This design was run with modified .lib files in place of the original ASAP7 PDK's. Gate delays, capacitances and power were changed (see the excerpt below), so these are not the results of the original ASAP7. The PDK's .lef, .gds and wire RC files are unchanged.

$ cat config.mk
export PLATFORM = asap7
export DESIGN_NAME = hazard_unit
export DESIGN_NICKNAME = d
export VERILOG_FILES = /design/src/rtl/hazard_unit.sv
export SDC_FILE = /design/constraint.sdc
export NUM_CORES = 1
export LEC_CHECK = 0
export ABC_AREA = 1
export BC_NLDM_LIB_FILES = /design/modified/asap7sc7p5t_AO_RVT_FF_nldm_211120.lib /design/modified/asap7sc7p5t_INVBUF_RVT_FF_nldm_220122.lib /design/modified/asap7sc7p5t_OA_RVT_FF_nldm_211120.lib /design/modified/asap7sc7p5t_SIMPLE_RVT_FF_nldm_211120.lib /design/modified/asap7sc7p5t_SEQ_RVT_FF_nldm_220123.lib
export BUFFER_PORTS_ARGS = -buffer_cell BUFx2_ASAP7_75t_R
export CAP_MARGIN = 15
export CORE_MARGIN = 1
export CORE_UTILIZATION = 53
export CORNER = BC
export DETAILED_ROUTE_END_ITERATION = 6
export PLACE_DENSITY_LB_ADDON = 0.15
export SYNTH_ARGS = -nofsm -noshare
export SYNTH_HDL_FRONTEND = slang
export SYNTH_SLANG_ARGS = --single-unit
export TNS_END_PERCENT = 10
$ cat constraint.sdc
# times in ps, capacitances in fF
create_clock -name clk -period 400 [get_ports clk]
set_input_delay 100 -clock clk [delete_from_list [all_inputs] [get_ports clk]]
set_output_delay 100 -clock clk [all_outputs]
set_load 1 [all_outputs]
$ cat src/rtl/hazard_unit.sv
// Pipeline hazard unit: combinational stall/flush generation for memory waits,
// taken branches and load-use dependencies, plus a RUN/WAIT tracker that
// counts memory-wait cycles, flags over-long waits and counts front-end stalls.
module hazard_unit (
  input  logic        clk,
  input  logic        reset,
  input  logic [4:0]  rs1_D,
  input  logic [4:0]  rs2_D,
  input  logic        uses_rs1_D,
  input  logic        uses_rs2_D,
  input  logic [4:0]  rd_E,
  input  logic        isLoadE,
  input  logic        regWriteE,
  input  logic        isLoadM,
  input  logic        isStoreM,
  input  logic        mem_ready_M,
  input  logic        branch_taken_E,
  output logic        stall_F,
  output logic        stall_D,
  output logic        stall_E,
  output logic        stall_M,
  output logic        flush_D,
  output logic        flush_E,
  output logic        flush_WB,
  output logic        mem_wait,
  output logic [31:0] stall_count,
  output logic        timeout_err
);

  typedef enum logic {RUN = 1'b0, WAIT = 1'b1} state_t;

  state_t      state_reg, state_next;
  logic [7:0]  wait_cnt_reg, wait_cnt_next;
  logic        mem_busy;
  logic        rs1_hit, rs2_hit, load_use;

  // x0 is hardwired to zero, so a load targeting it never creates a dependency.
  assign mem_busy = (isLoadM | isStoreM) & ~mem_ready_M;
  assign rs1_hit  = uses_rs1_D & (rs1_D == rd_E);
  assign rs2_hit  = uses_rs2_D & (rs2_D == rd_E);
  assign load_use = isLoadE & regWriteE & (rd_E != 5'd0) & (rs1_hit | rs2_hit);

  // Stall/flush priority: memory wait freezes everything (a pending branch stays
  // held in Execute and fires once memory completes), then branch, then load-use.
  always_comb begin
    stall_F  = 1'b0;
    stall_D  = 1'b0;
    stall_E  = 1'b0;
    stall_M  = 1'b0;
    flush_D  = 1'b0;
    flush_E  = 1'b0;
    flush_WB = 1'b0;
    if (!reset) begin
      if (mem_busy) begin
        stall_F  = 1'b1;
        stall_D  = 1'b1;
        stall_E  = 1'b1;
        stall_M  = 1'b1;
        flush_WB = 1'b1;
      end else if (branch_taken_E) begin
        flush_D = 1'b1;
        flush_E = 1'b1;
      end else if (load_use) begin
        stall_F = 1'b1;
        stall_D = 1'b1;
        flush_E = 1'b1;
      end
    end
  end

  // Next state and wait-cycle counter; the counter only runs while waiting.
  always_comb begin
    state_next    = state_reg;
    wait_cnt_next = 8'd0;
    case (state_reg)
      RUN: begin
        if (mem_busy) state_next = WAIT;
      end
      WAIT: begin
        if (!mem_busy) state_next = RUN;
        wait_cnt_next = (wait_cnt_reg == 8'hFF) ? 8'hFF : wait_cnt_reg + 8'd1;
      end
      default: state_next = RUN;
    endcase
  end

  // State, wait counter and sticky timeout flag.
  always_ff @(posedge clk or posedge reset) begin
    if (reset) begin
      state_reg    <= RUN;
      wait_cnt_reg <= 8'd0;
      timeout_err  <= 1'b0;
    end else begin
      state_reg    <= state_next;
      wait_cnt_reg <= wait_cnt_next;
      if ((state_reg == WAIT) && mem_busy && (wait_cnt_next == 8'hFF))
        timeout_err <= 1'b1;
    end
  end

  // Saturating count of cycles with the fetch stage stalled.
  always_ff @(posedge clk or posedge reset) begin
    if (reset)
      stall_count <= 32'd0;
    else if (stall_F && (stall_count != 32'hFFFF_FFFF))
      stall_count <= stall_count + 32'd1;
  end

  assign mem_wait = (state_reg == WAIT);

endmodule

$ cat asap7_excerpts/config.mk
# Some lines of asap7/config.mk
# The design's config.mk overrides what is set with ?=.
export DONT_USE_CELLS          = *x1p*_ASAP7* *xp*_ASAP7*
export DONT_USE_CELLS          += SDF* ICG*
export IO_PLACER_H             ?= M4
export IO_PLACER_V             ?= M5
export PLACE_DENSITY ?= 0.60
export MIN_ROUTING_LAYER       ?= M2
export MIN_CLK_ROUTING_LAYER   ?= M4
export MAX_ROUTING_LAYER       ?= M7
$ cat asap7_excerpts/tech.lef
# Some lines of asap7/lef/asap7_tech_1x_201209.lef
LAYER M1
  TYPE ROUTING ;
  DIRECTION VERTICAL ;
  PITCH 0.036 ;
  WIDTH 0.018 ;
END M1
LAYER M2
  TYPE ROUTING ;
  DIRECTION HORIZONTAL ;
  WIDTH 0.018 ;
  PITCH 0.045 0.036 ;
END M2
LAYER M3
  TYPE ROUTING ;
  DIRECTION VERTICAL ;
  PITCH 0.036 ;
  WIDTH 0.018 ;
END M3
LAYER M4
  TYPE ROUTING ;
  DIRECTION HORIZONTAL ;
  PITCH 0.048 ;
  WIDTH 0.024 ;
END M4
LAYER M5
  TYPE ROUTING ;
  DIRECTION VERTICAL ;
  PITCH 0.048 ;
  WIDTH 0.024 ;
END M5
LAYER M6
  TYPE ROUTING ;
  DIRECTION HORIZONTAL ;
  PITCH 0.064 ;
  WIDTH 0.032 ;
END M6
LAYER M7
  TYPE ROUTING ;
  DIRECTION VERTICAL ;
  PITCH 0.064 ;
  WIDTH 0.032 ;
  TYPE ROUTING ;
  DIRECTION VERTICAL ;
END M7
# Some lines of asap7/lef/asap7sc7p5t_28_R_1x_220121a.lef
SITE asap7sc7p5t
  CLASS CORE ;
  SIZE 0.054 BY 0.270 ;
END asap7sc7p5t
$ cat asap7_excerpts/setRC.tcl
# Some lines of asap7/setRC.tcl
# Resistance in kohm and capacitance in fF, per um of wire. Final timing uses extracted values instead.
set_layer_rc -layer M2 -resistance 4.62311E-02 -capacitance 1.84542E-01
set_layer_rc -layer M3 -resistance 3.63251E-02 -capacitance 1.53955E-01
set_layer_rc -layer M4 -resistance 2.03083E-02 -capacitance 1.89434E-01
set_layer_rc -layer M5 -resistance 1.93005E-02 -capacitance 1.71593E-01
set_layer_rc -layer M6 -resistance 1.18619E-02 -capacitance 1.76146E-01
set_layer_rc -layer M7 -resistance 1.25311E-02 -capacitance 1.47030E-01
set_wire_rc -signal -resistance 3.23151E-02 -capacitance 1.73323E-01
set_wire_rc -clock -resistance 5.13971E-02 -capacitance 1.44549E-01
$ cat asap7_excerpts/modified/cells.lib
/* Modified .lib (not the original ASAP7 values) */
/* Excerpt of the modified library that the flow read. It holds, for a selection of cell families,
   the type with the most instances after synthesis. It also covers part of the worst setup path
   after synthesis. Some of that path's arcs have their delay table, with only the index points near
   the path's slews and loads. The other tables are samples, cut to their first index points. All
   files have the units and conditions of the first. Everything else is left out. */
/* /design/modified/asap7sc7p5t_AO_RVT_FF_nldm_211120.lib (modified) */
library (asap7sc7p5t_AO_RVT_FF_nldm_211120) {
  delay_model : table_lookup;
  capacitive_load_unit (1,ff);
  leakage_power_unit : "1pW";
  time_unit : "1ps";
  voltage_unit : "1V";
  nom_voltage : 0.77;
  lu_table_template (delay_template_7x7_x1) {
    variable_1 : input_net_transition;
    variable_2 : total_output_net_capacitance;
  }
  cell (AOI21x1_ASAP7_75t_R) {
    area : 0.11664;
    leakage_power () {
      value : 122.805;
    }
    pin (Y) {
      direction : output;
      function : "(!A1 * !B) + (!A2 * !B)";
      max_capacitance : 23.04;
      timing () {
        related_pin : "A1";
        timing_sense : negative_unate;
        timing_type : combinational;
        cell_rise (delay_template_7x7_x1) {
          index_1 ("5, 10, 20");
          index_2 ("0.36, 0.72, 1.44");
          values ( \
            "7.10209, 8.3352, 10.6847", \
            "8.22094, 9.59178, 11.982", \
            "9.7517, 11.3302, 14.1483" \
          );
        }
      }
    }
    pin (A1) {
      direction : input;
      capacitance : 0.979434;
    }
    pin (A2) {
      direction : input;
      capacitance : 0.860918;
    }
    pin (B) {
      direction : input;
      capacitance : 0.98088;
    }
  }
}
/* /design/modified/asap7sc7p5t_INVBUF_RVT_FF_nldm_220122.lib (modified) */
library (asap7sc7p5t_INVBUF_RVT_FF_nldm_211120) {
  lu_table_template (delay_template_7x7_x1) {
    variable_1 : input_net_transition;
    variable_2 : total_output_net_capacitance;
  }
  cell (BUFx2_ASAP7_75t_R) {
    area : 0.0729;
    leakage_power () {
      value : 101.765;
    }
    pin (Y) {
      direction : output;
      function : "A";
      max_capacitance : 92.16;
      timing () {
        related_pin : "A";
        timing_sense : positive_unate;
        timing_type : combinational;
        cell_rise (delay_template_7x7_x1) {
          index_1 ("5, 10");
          index_2 ("1.44, 2.88");
          values ( \
            "14.7579, 17.4177", \
            "16.5312, 19.1842" \
          );
        }
      }
    }
    pin (A) {
      direction : input;
      capacitance : 0.450093;
    }
  }
  cell (INVx1_ASAP7_75t_R) {
    area : 0.04374;
    leakage_power () {
      value : 44.6842;
    }
    pin (Y) {
      direction : output;
      function : "!A";
      max_capacitance : 46.08;
      timing () {
        related_pin : "A";
        timing_sense : negative_unate;
        timing_type : combinational;
        cell_fall (delay_template_7x7_x1) {
          index_1 ("5, 10");
          index_2 ("23.04, 46.08");
          values ( \
            "115.916, 225.483", \
            "119.102, 228.592" \
          );
        }
      }
    }
    pin (A) {
      direction : input;
      capacitance : 0.717902;
    }
  }
}
/* /design/modified/asap7sc7p5t_OA_RVT_FF_nldm_211120.lib (modified) */
library (asap7sc7p5t_OA_RVT_FF_nldm_211120) {
  lu_table_template (delay_template_7x7_x1) {
    variable_1 : input_net_transition;
    variable_2 : total_output_net_capacitance;
  }
  cell (OAI21x1_ASAP7_75t_R) {
    area : 0.11664;
    leakage_power () {
      value : 108.058;
    }
    pin (Y) {
      direction : output;
      function : "(!A1 * !A2) + (!B)";
      max_capacitance : 46.08;
      timing () {
        related_pin : "A1";
        timing_sense : negative_unate;
        timing_type : combinational;
        cell_rise (delay_template_7x7_x1) {
          index_1 ("5, 10, 20");
          index_2 ("0.72, 1.44, 2.88");
          values ( \
            "14.1808, 17.7445, 24.6394", \
            "16.9809, 20.4886, 27.4047", \
            "21.6539, 25.9926, 33.401" \
          );
        }
      }
    }
    pin (A1) {
      direction : input;
      capacitance : 0.991368;
    }
    pin (A2) {
      direction : input;
      capacitance : 0.863136;
    }
    pin (B) {
      direction : input;
      capacitance : 1.10311;
    }
  }
}
/* /design/modified/asap7sc7p5t_SIMPLE_RVT_FF_nldm_211120.lib (modified) */
library (asap7sc7p5t_SIMPLE_RVT_FF_nldm_250407) {
  lu_table_template (delay_template_7x7) {
    variable_1 : input_net_transition;
    variable_2 : total_output_net_capacitance;
  }
  power_lut_template (power_template_7x7) {
    variable_1 : input_transition_time;
    variable_2 : total_output_net_capacitance;
  }
  cell (AND2x2_ASAP7_75t_R) {
    area : 0.08748;
    cell_leakage_power : 95.959;
    leakage_power () {
      value : 95.959;
    }
    pin (Y) {
      direction : output;
      function : "(A * B)";
      max_capacitance : 92.16;
      timing () {
        related_pin : "A";
        timing_sense : positive_unate;
        timing_type : combinational;
        cell_rise (delay_template_7x7) {
          index_1 ("5, 10, 20");
          index_2 ("1.44, 2.88, 5.76");
          values ( \
            "26.241, 30.7343, 38.4852", \
            "27.9926, 32.4815, 40.2222", \
            "31.1184, 35.6312, 43.3948" \
          );
        }
      }
    }
    pin (A) {
      direction : input;
      capacitance : 0.492008;
    }
    pin (B) {
      direction : input;
      capacitance : 0.502;
    }
  }
  cell (NAND2x1_ASAP7_75t_R) {
    area : 0.08748;
    pin (Y) {
      direction : output;
      function : "(!A) + (!B)";
      max_capacitance : 46.08;
      timing () {
        related_pin : "A";
        timing_sense : negative_unate;
        timing_type : combinational;
        cell_rise (delay_template_7x7) {
          index_1 ("160, 320");
          index_2 ("1.44, 2.88");
          values ( \
            "43.2533, 53.9281", \
            "62.6504, 76.1751" \
          );
        }
      }
    }
    pin (A) {
      direction : input;
      capacitance : 1.13293;
    }
    pin (B) {
      direction : input;
      capacitance : 1.13458;
    }
  }
  cell (NAND2x2_ASAP7_75t_R) {
    area : 0.1458;
    cell_leakage_power : 188.401;
    leakage_power () {
      value : 188.401;
    }
    pin (Y) {
      direction : output;
      function : "(!A) + (!B)";
      max_capacitance : 92.16;
      internal_power () {
        related_pin : "B";
        rise_power (power_template_7x7) {
          index_1 ("5, 10");
          index_2 ("1.44, 2.88, 5.76");
          values ( \
            "0.553305, 0.60384, 0.648709", \
            "0.505145, 0.549241, 0.601868" \
          );
        }
      }
    }
    pin (A) {
      direction : input;
      capacitance : 2.20404;
    }
    pin (B) {
      direction : input;
      capacitance : 2.33285;
    }
  }
  cell (NOR2x1_ASAP7_75t_R) {
    area : 0.08748;
    cell_leakage_power : 60.5522;
    leakage_power () {
      value : 60.5522;
    }
    pin (Y) {
      direction : output;
      function : "(!A * !B)";
      max_capacitance : 46.08;
      timing () {
        related_pin : "B";
        timing_sense : negative_unate;
        timing_type : combinational;
        cell_fall (delay_template_7x7) {
          index_1 ("40, 80");
          index_2 ("0.72, 1.44");
          values ( \
            "17.7859, 23.227", \
            "22.6667, 29.8254" \
          );
        }
      }
    }
    pin (A) {
      direction : input;
      capacitance : 0.773502;
    }
    pin (B) {
      direction : input;
      capacitance : 0.783975;
    }
  }
  cell (OR4x1_ASAP7_75t_R) {
    area : 0.10206;
    cell_leakage_power : 124.288;
    leakage_power () {
      value : 124.288;
    }
    pin (Y) {
      direction : output;
      function : "(A) + (B) + (C) + (D)";
      max_capacitance : 46.08;
      timing () {
        related_pin : "A";
        timing_sense : positive_unate;
        timing_type : combinational;
        cell_rise (delay_template_7x7) {
          index_1 ("5, 10, 20");
          index_2 ("0.72, 1.44");
          values ( \
            "11.5795, 13.9703", \
            "13.234, 15.6277", \
            "15.5146, 17.9561" \
          );
        }
      }
    }
    pin (A) {
      direction : input;
      capacitance : 0.545252;
    }
    pin (B) {
      direction : input;
      capacitance : 0.509325;
    }
    pin (C) {
      direction : input;
      capacitance : 0.508237;
    }
    pin (D) {
      direction : input;
      capacitance : 0.523268;
    }
  }
  cell (TIEHIx1_ASAP7_75t_R) {
    area : 0.04374;
    cell_leakage_power : 1.08106;
    leakage_power () {
      value : 1.08106;
    }
    pin (H) {
      direction : output;
      function : "1";
    }
  }
  cell (XOR2x2_ASAP7_75t_R) {
    area : 0.16038;
    cell_leakage_power : 283.896;
    leakage_power () {
      value : 283.896;
    }
    pin (Y) {
      direction : output;
      function : "(A * !B) + (!A * B)";
      max_capacitance : 92.16;
      timing () {
        related_pin : "A";
        timing_sense : non_unate;
        timing_type : combinational;
        cell_rise (delay_template_7x7) {
          index_1 ("5, 10, 20");
          index_2 ("1.44, 2.88, 5.76");
          values ( \
            "36.1452, 40.1905, 47.0767", \
            "38.4412, 42.4929, 49.3778", \
            "42.4342, 46.4894, 53.3786" \
          );
        }
      }
      internal_power () {
        related_pin : "B";
        rise_power (power_template_7x7) {
          index_1 ("5, 10, 20");
          index_2 ("1.44, 2.88");
          values ( \
            "0.91889, 0.928487", \
            "0.910189, 0.921725", \
            "0.905261, 0.916083" \
          );
        }
      }
    }
    pin (A) {
      direction : input;
      capacitance : 0.965951;
    }
    pin (B) {
      direction : input;
      capacitance : 1.04929;
    }
  }
}
/* /design/modified/asap7sc7p5t_SEQ_RVT_FF_nldm_220123.lib (modified) */
library (asap7sc7p5t_SEQ_RVT_FF_nldm_220123) {
  lu_table_template (delay_template_7x7) {
    variable_1 : input_net_transition;
    variable_2 : total_output_net_capacitance;
  }
  power_lut_template (passive_power_template_7x1) {
    variable_1 : input_transition_time;
  }
  cell (DFFASRHQNx1_ASAP7_75t_R) {
    area : 0.37908;
    leakage_power () {
      value : 366.088;
    }
    pin (QN) {
      direction : output;
      function : "IQN";
      max_capacitance : 46.08;
      timing () {
        related_pin : "CLK";
        timing_sense : non_unate;
        timing_type : rising_edge;
        cell_rise (delay_template_7x7) {
          index_1 ("5, 10");
          index_2 ("0.72, 1.44");
          values ( \
            "56.8936, 62.3327", \
            "59.2269, 64.6815" \
          );
        }
      }
    }
    pin (CLK) {
      direction : input;
      capacitance : 0.382396;
      internal_power () {
        when : "(!D * !RESETN * !SETN * !QN)";
        rise_power (passive_power_template_7x1) {
          index_1 ("5, 10");
          values ( \
            "0.22077, 0.217576" \
          );
        }
      }
    }
    pin (D) {
      direction : input;
      capacitance : 0.473806;
    }
    pin (RESETN) {
      direction : input;
      capacitance : 0.610211;
    }
    pin (SETN) {
      direction : input;
      capacitance : 0.88499;
    }
    ff (IQN,IQNN) {
      clear : "!SETN";
      clocked_on : "CLK";
      next_state : "!D";
      preset : "!RESETN";
    }
  }
}
(results with the modified .lib)
# Word level (Yosys, flattened, before mapping)
# Index checks and enable logic that the tools add are counted.
# Widths: inputs -> output; s select.
# classes
add_sub_neg	2
multipliers	0
div_mod_pow	0
n_lt_le_gt_ge	0
n_eq_ne	5
shifts	0
n_mux	14
bitwise_logic	9
n_reduce_logical	4
# op_table
op	count
$add 32x1->32 const B	1
$ne 32x32->1 const B	1
$eq 8x8->1 const B	2
$mux 8	2
$mux 1	12
$eq 5x5->1	2
$add 8x1->8 const B	1
$and 1x1->1	6
$reduce_bool 5->1	1
$logic_and 1x1->1	3
$or 1x1->1	2
$not 1->1	1
# word_totals
ff_bits	42
latchBits	0
ram_bits	0
mem_bits_ro	0
in_bits	25
output_inout_bits	41
word_cells	38
memories	0

# Longest topological paths before layout
# depth
depth_word	9
ltp_mapped	11
mapped_depth_nobuf	10

# Worst setup path before layout
# OpenSTA, ideal clock, no wires.
# synth_path
path_type	in2out
from	input port reset
to	output port flush_D
arrival_ps	312.3
required_ps	300.0
setup_slack_ps	-12.3
path_stages	3
path_buffers	0
cell_sequence	INVx1 -> NAND2x1 -> NOR2x1
# synth_between
elab_chain_len	1
# synth_rtl
item	line_no	text
start: declaration	6	input logic reset,
$mux 1	53	if (!reset) begin
end: declaration	22	output logic flush_D,
# No other way between the ends.

# Worst setup path after layout
# layout_path
from	input port rd_E[0]
to	output port stall_F
# layout_between
elab_chain_len	8
elab_cells_between_ends	12
classes_between	eq/ne (2); mux (4); bitwise (5); reduce/logical (1)
# layout_rtl
item	line_no	text
start: declaration	11	input logic [4:0] rd_E,
$eq 5x5->1 (on tied branches)	39, 40	
$and 1x1->1 (on tied branches)	39, 40	
$or 1x1->1	41	assign load_use = isLoadE & regWriteE & (rd_E != 5'd0) & (rs1_hit | rs2_hit);
$and 1x1->1 (*)	41	
$mux 1 (*)	63	end else if (load_use) begin
$mux 1 (*)	60	end else if (branch_taken_E) begin
$mux 1 (*)	54	if (mem_busy) begin
$mux 1 (*)	53	
end: declaration	18	output logic stall_F,
# Every way passes the cells marked *; elsewhere a longest branch is shown, timed or not.

# The excerpt's cells in the synthesized netlist
# synth_cells_by_type
cell_type	count	total_area_um2
NAND2x2	61	8.894
INVx1	48	2.100
DFFASRHQNx1	42	15.921
NAND2x1	42	3.674
NOR2x1	40	3.499
OAI21x1	34	3.966
XOR2x2	25	4.010
AOI21x1	17	1.983
BUFx2	8	0.583
OR4x1	3	0.306
AND2x2	3	0.262
TIEHIx1	1	0.044
other types (22)	56	7.829
all cells	380	53.071

# Slew, load and delay along the worst setup path after synthesis
# OpenSTA, ideal clock, no wires.
# synth_launch
path_type	in2out
input_arrival_ps	100.0
# synth_path_arcs
cell_type	arc	edge_in_out	input_slew_ps	fanout	output_load_fF	cell_delay_ps	t_out_ps
INVx1	A->Y	rise->fall	0.0	43	26.64	129.9	229.9
NAND2x1	A->Y	fall->rise	269.8	2	1.76	59.4	289.3
NOR2x1	B->Y	rise->fall	62.7	1	1.00	23.0	312.3
# synth_capture
arrival_ps	312.3
required_ps	300.0
setup_slack_ps	-12.3

(results with the modified .lib)
==> flow_summary.toml <==
[global_routing]
grt_max_degree = 43
grt.m4_usage_pct = 2.06
busiest_layer = "M2"
grt_use_m3_pct = 15.3
grt.total_usage_pct = 7.55
overflow = 0
grt_pass1_vias = 3368
grt_pass1_wl_um = 1480
gr-usage-m2_pct = 16.8

[synth]
ys_seq_area_share_pct = 30.0
ys_types = 34
yosysMostFrequentCell = "NAND2x2"
yosys_warnings = 1
synthTopCellsByArea = "DFFASRHQNx1 30%, NAND2x2 17%, XOR2x2 7.6%"
ys_ff_latch = 42
syn-mean-instance-area_um2 = 0.140
synth_top_area_cell = "DFFASRHQNx1"
mappedNetlistArea_um2 = 53.1
async_flop_share_pct = 100
synth_top_area_share_pct = 30.0
synthCells = 380
yosys_most_used_dff = "DFFASRHQNx1"
synthTopCellsByCount = "61 x NAND2x2, 48 x INVx1, 42 x DFFASRHQNx1, 42 x NAND2x1, 40 x NOR2x1"

[finish]
largest_register_ff_count = 32
drive_above_1_share_pct = 40.6
fin_area_um2 = 61.3
antenna_cells = 0
finalNetCount = 509
fillerInstances = 605
syn_to_final_growth_pct = 15.6

[power]
power.share.clock_pct = 33.6
p_seq_share_pct = 30.5
intPower_mw = 0.158
total_power_mw = 0.272
p_sw_share_pct = 41.9
leakage_nw = 46.9
ir_drop_mv = 1.39
power.density_nw_per_um2 = 4430
p_sw_mw = 0.114
p_comb_share_pct = 35.9

[worst_setup_path]
crit_type = "input port to output pin"
slowest_delay_ps = 23
path_cells = "BUFx2 -> INVx1 -> NAND2x1 -> NAND2x1 -> NOR2x1 -> NAND3x1 -> AOI21x1 -> AOI21x1 -> INVx2 -> BUFx2"
critPathRequiredTime_ps = 300
start_kind = "input port"
critPathTopFamily = "buffers and inverters"
slowest_stage = "AOI21x1"
worstPathArrival_ps = 277
crit_buf_inv = 4
critPathMaxFanout = 5
cp-end-kind = "output pin"

[sta]
fin_worst_skew_ps = 3.64
fin_crit_sh_pct = 94.3
report.final.slew_viol_count = 0
hold_ws_ps = 59.3
tns_ps = 0
tightestPinTransition_ps = 99.3
rsz0062_at_grt = "no"
max_freq_mhz = 2650
period_minus_slack_ps = 377
hold_viol = 0
setup-violations-final = 0
max_slew_margin_pct = 69.0

[floorplanning]
coreArea_um2 = 96.6
fp.dieW_um = 12.0
start_util_pct = 55.0
die-area_um2 = 144
die_y_um = 12.0
ios = 66
rows = 36

[place]
io_buffer_count = 65
dp_hpwl_um = 660
placed_area_um2 = 60.5
gp_congestion = 0.522

[clock_network]
cts.htree.levels = 2
cts.sinks = 42
clk_latency_ps = 43
cts_tree = "done"
cts_setup_buffers = 0
path_clk_slew_ps = 26
cts_hold_buf = 0
clock_path_buffers = 2
cts_resized = 0
root_buffer = "BUFx2"
cts_buffers = 5

[hold_path]
hold_path_class = "flop to flop"

[status]
status = "completed"

[detailed_routing]
antenna_left = 0
first_iter_violations = 48
dr.pass1.iters = 3
drc = 0
vias = 3299
wl_um = 845
detail_route.vias_per_cell = 5.92
drt-wirelength-per-cell_um = 1.52

[run]
cap_violations = 0
[layout make-up]
type	instances	area, um2	share of cell area [%]
Multi-Input combinational cell	261	32.3	52.6
Sequential cell	42	15.9	26.0
Timing Repair Buffer	71	5.32	8.68
Inverter	61	3.05	4.97
Tap cell	72	2.10	3.42
Tie cell	42	1.84	3.00
Clock buffer	8	0.846	1.38
[cell usage in the layout, fill, tap and decap left out]
cell type and instances:
AOI211x1 4, OA21x2 1, BUFx2 71, DFFASRHQNx1 42, XNOR2x2 1, NAND2x2 61, NOR3x1 5, NOR3x2 3
NAND3x1 4, BUFx6f 1, NOR2x1 40, TIEHIx1 42, INVx4 1, INVx1 47, BUFx3 5, INVx8 1
NAND2x1 42, BUFx12 1, NAND3x2 2, XOR2x2 25, INVx3 4, INVx2 8, BUFx8 1, AND2x2 3
NOR2x2 5, AND3x1 1, AOI21x1 17, OR4x1 3, OR5x1 1, AOI22x1 1, OR2x2 2, AO21x1 5
OR4x2 1, OAI21x1 34
[worst paths after layout]
check	slack, ps	start	to	depth (start not counted)
setup / recovery	23	rd_E[0]	stall_F	10
hold / removal	59	timeout_err	timeout_err	1
setup reg to reg	40	stall_count[2]	stall_count[25]	8
hold reg to reg	59	timeout_err	timeout_err	1
max in group asynchronous	287	reset	stall_count[24]	3
min in group asynchronous	85	reset	wait_cnt_reg[6]	3
[power groups by stage]
stage	logic (mW)	clock network, mW	registers (mW)
after floorplan	0.0810	0	0.0828
after global placement	0.0974	0	0.0847
after detailed placement	0.0982	0	0.0847
after CTS	0.0985	0.0936	0.0827
after global routing	0.103	0.0985	0.0837
final	0.0977	0.0913	0.0828
[per-layer routing]
layer / routed length [um] / up-vias / part of all wire, %
M1: - / 1316 / -
M2: 322 / 1804 / 38
M3: 428 / 127 / 51
M4: 52 / 52 / 6.2
M5: 41 / 0 / 4.9
M6: 0 / 0 / 0
M7: 0 / - / 0
[kinds of logic after synthesis]
logic type,Yosys count,synth area share [%]
compound gates,62,13.8
xor+xnor,26,7.86
buf+inv,76,9.12
flops,42,30.0
other cells,1,0.0824
simple gates,173,39.1
[through the flow]
stage,util [%],setup slack (ps),instances
2_1_floorplan,-,48.3,421
3_3_place_gp,62.6,23.3,549
3_5_place_dp,62.6,21.1,549
4_1_cts,63.5,21.1,557
5_1_grt,63.5,11.8,557
6_report,63.5,22.7,557
Note: power is estimated with default switching activity, not from simulation.
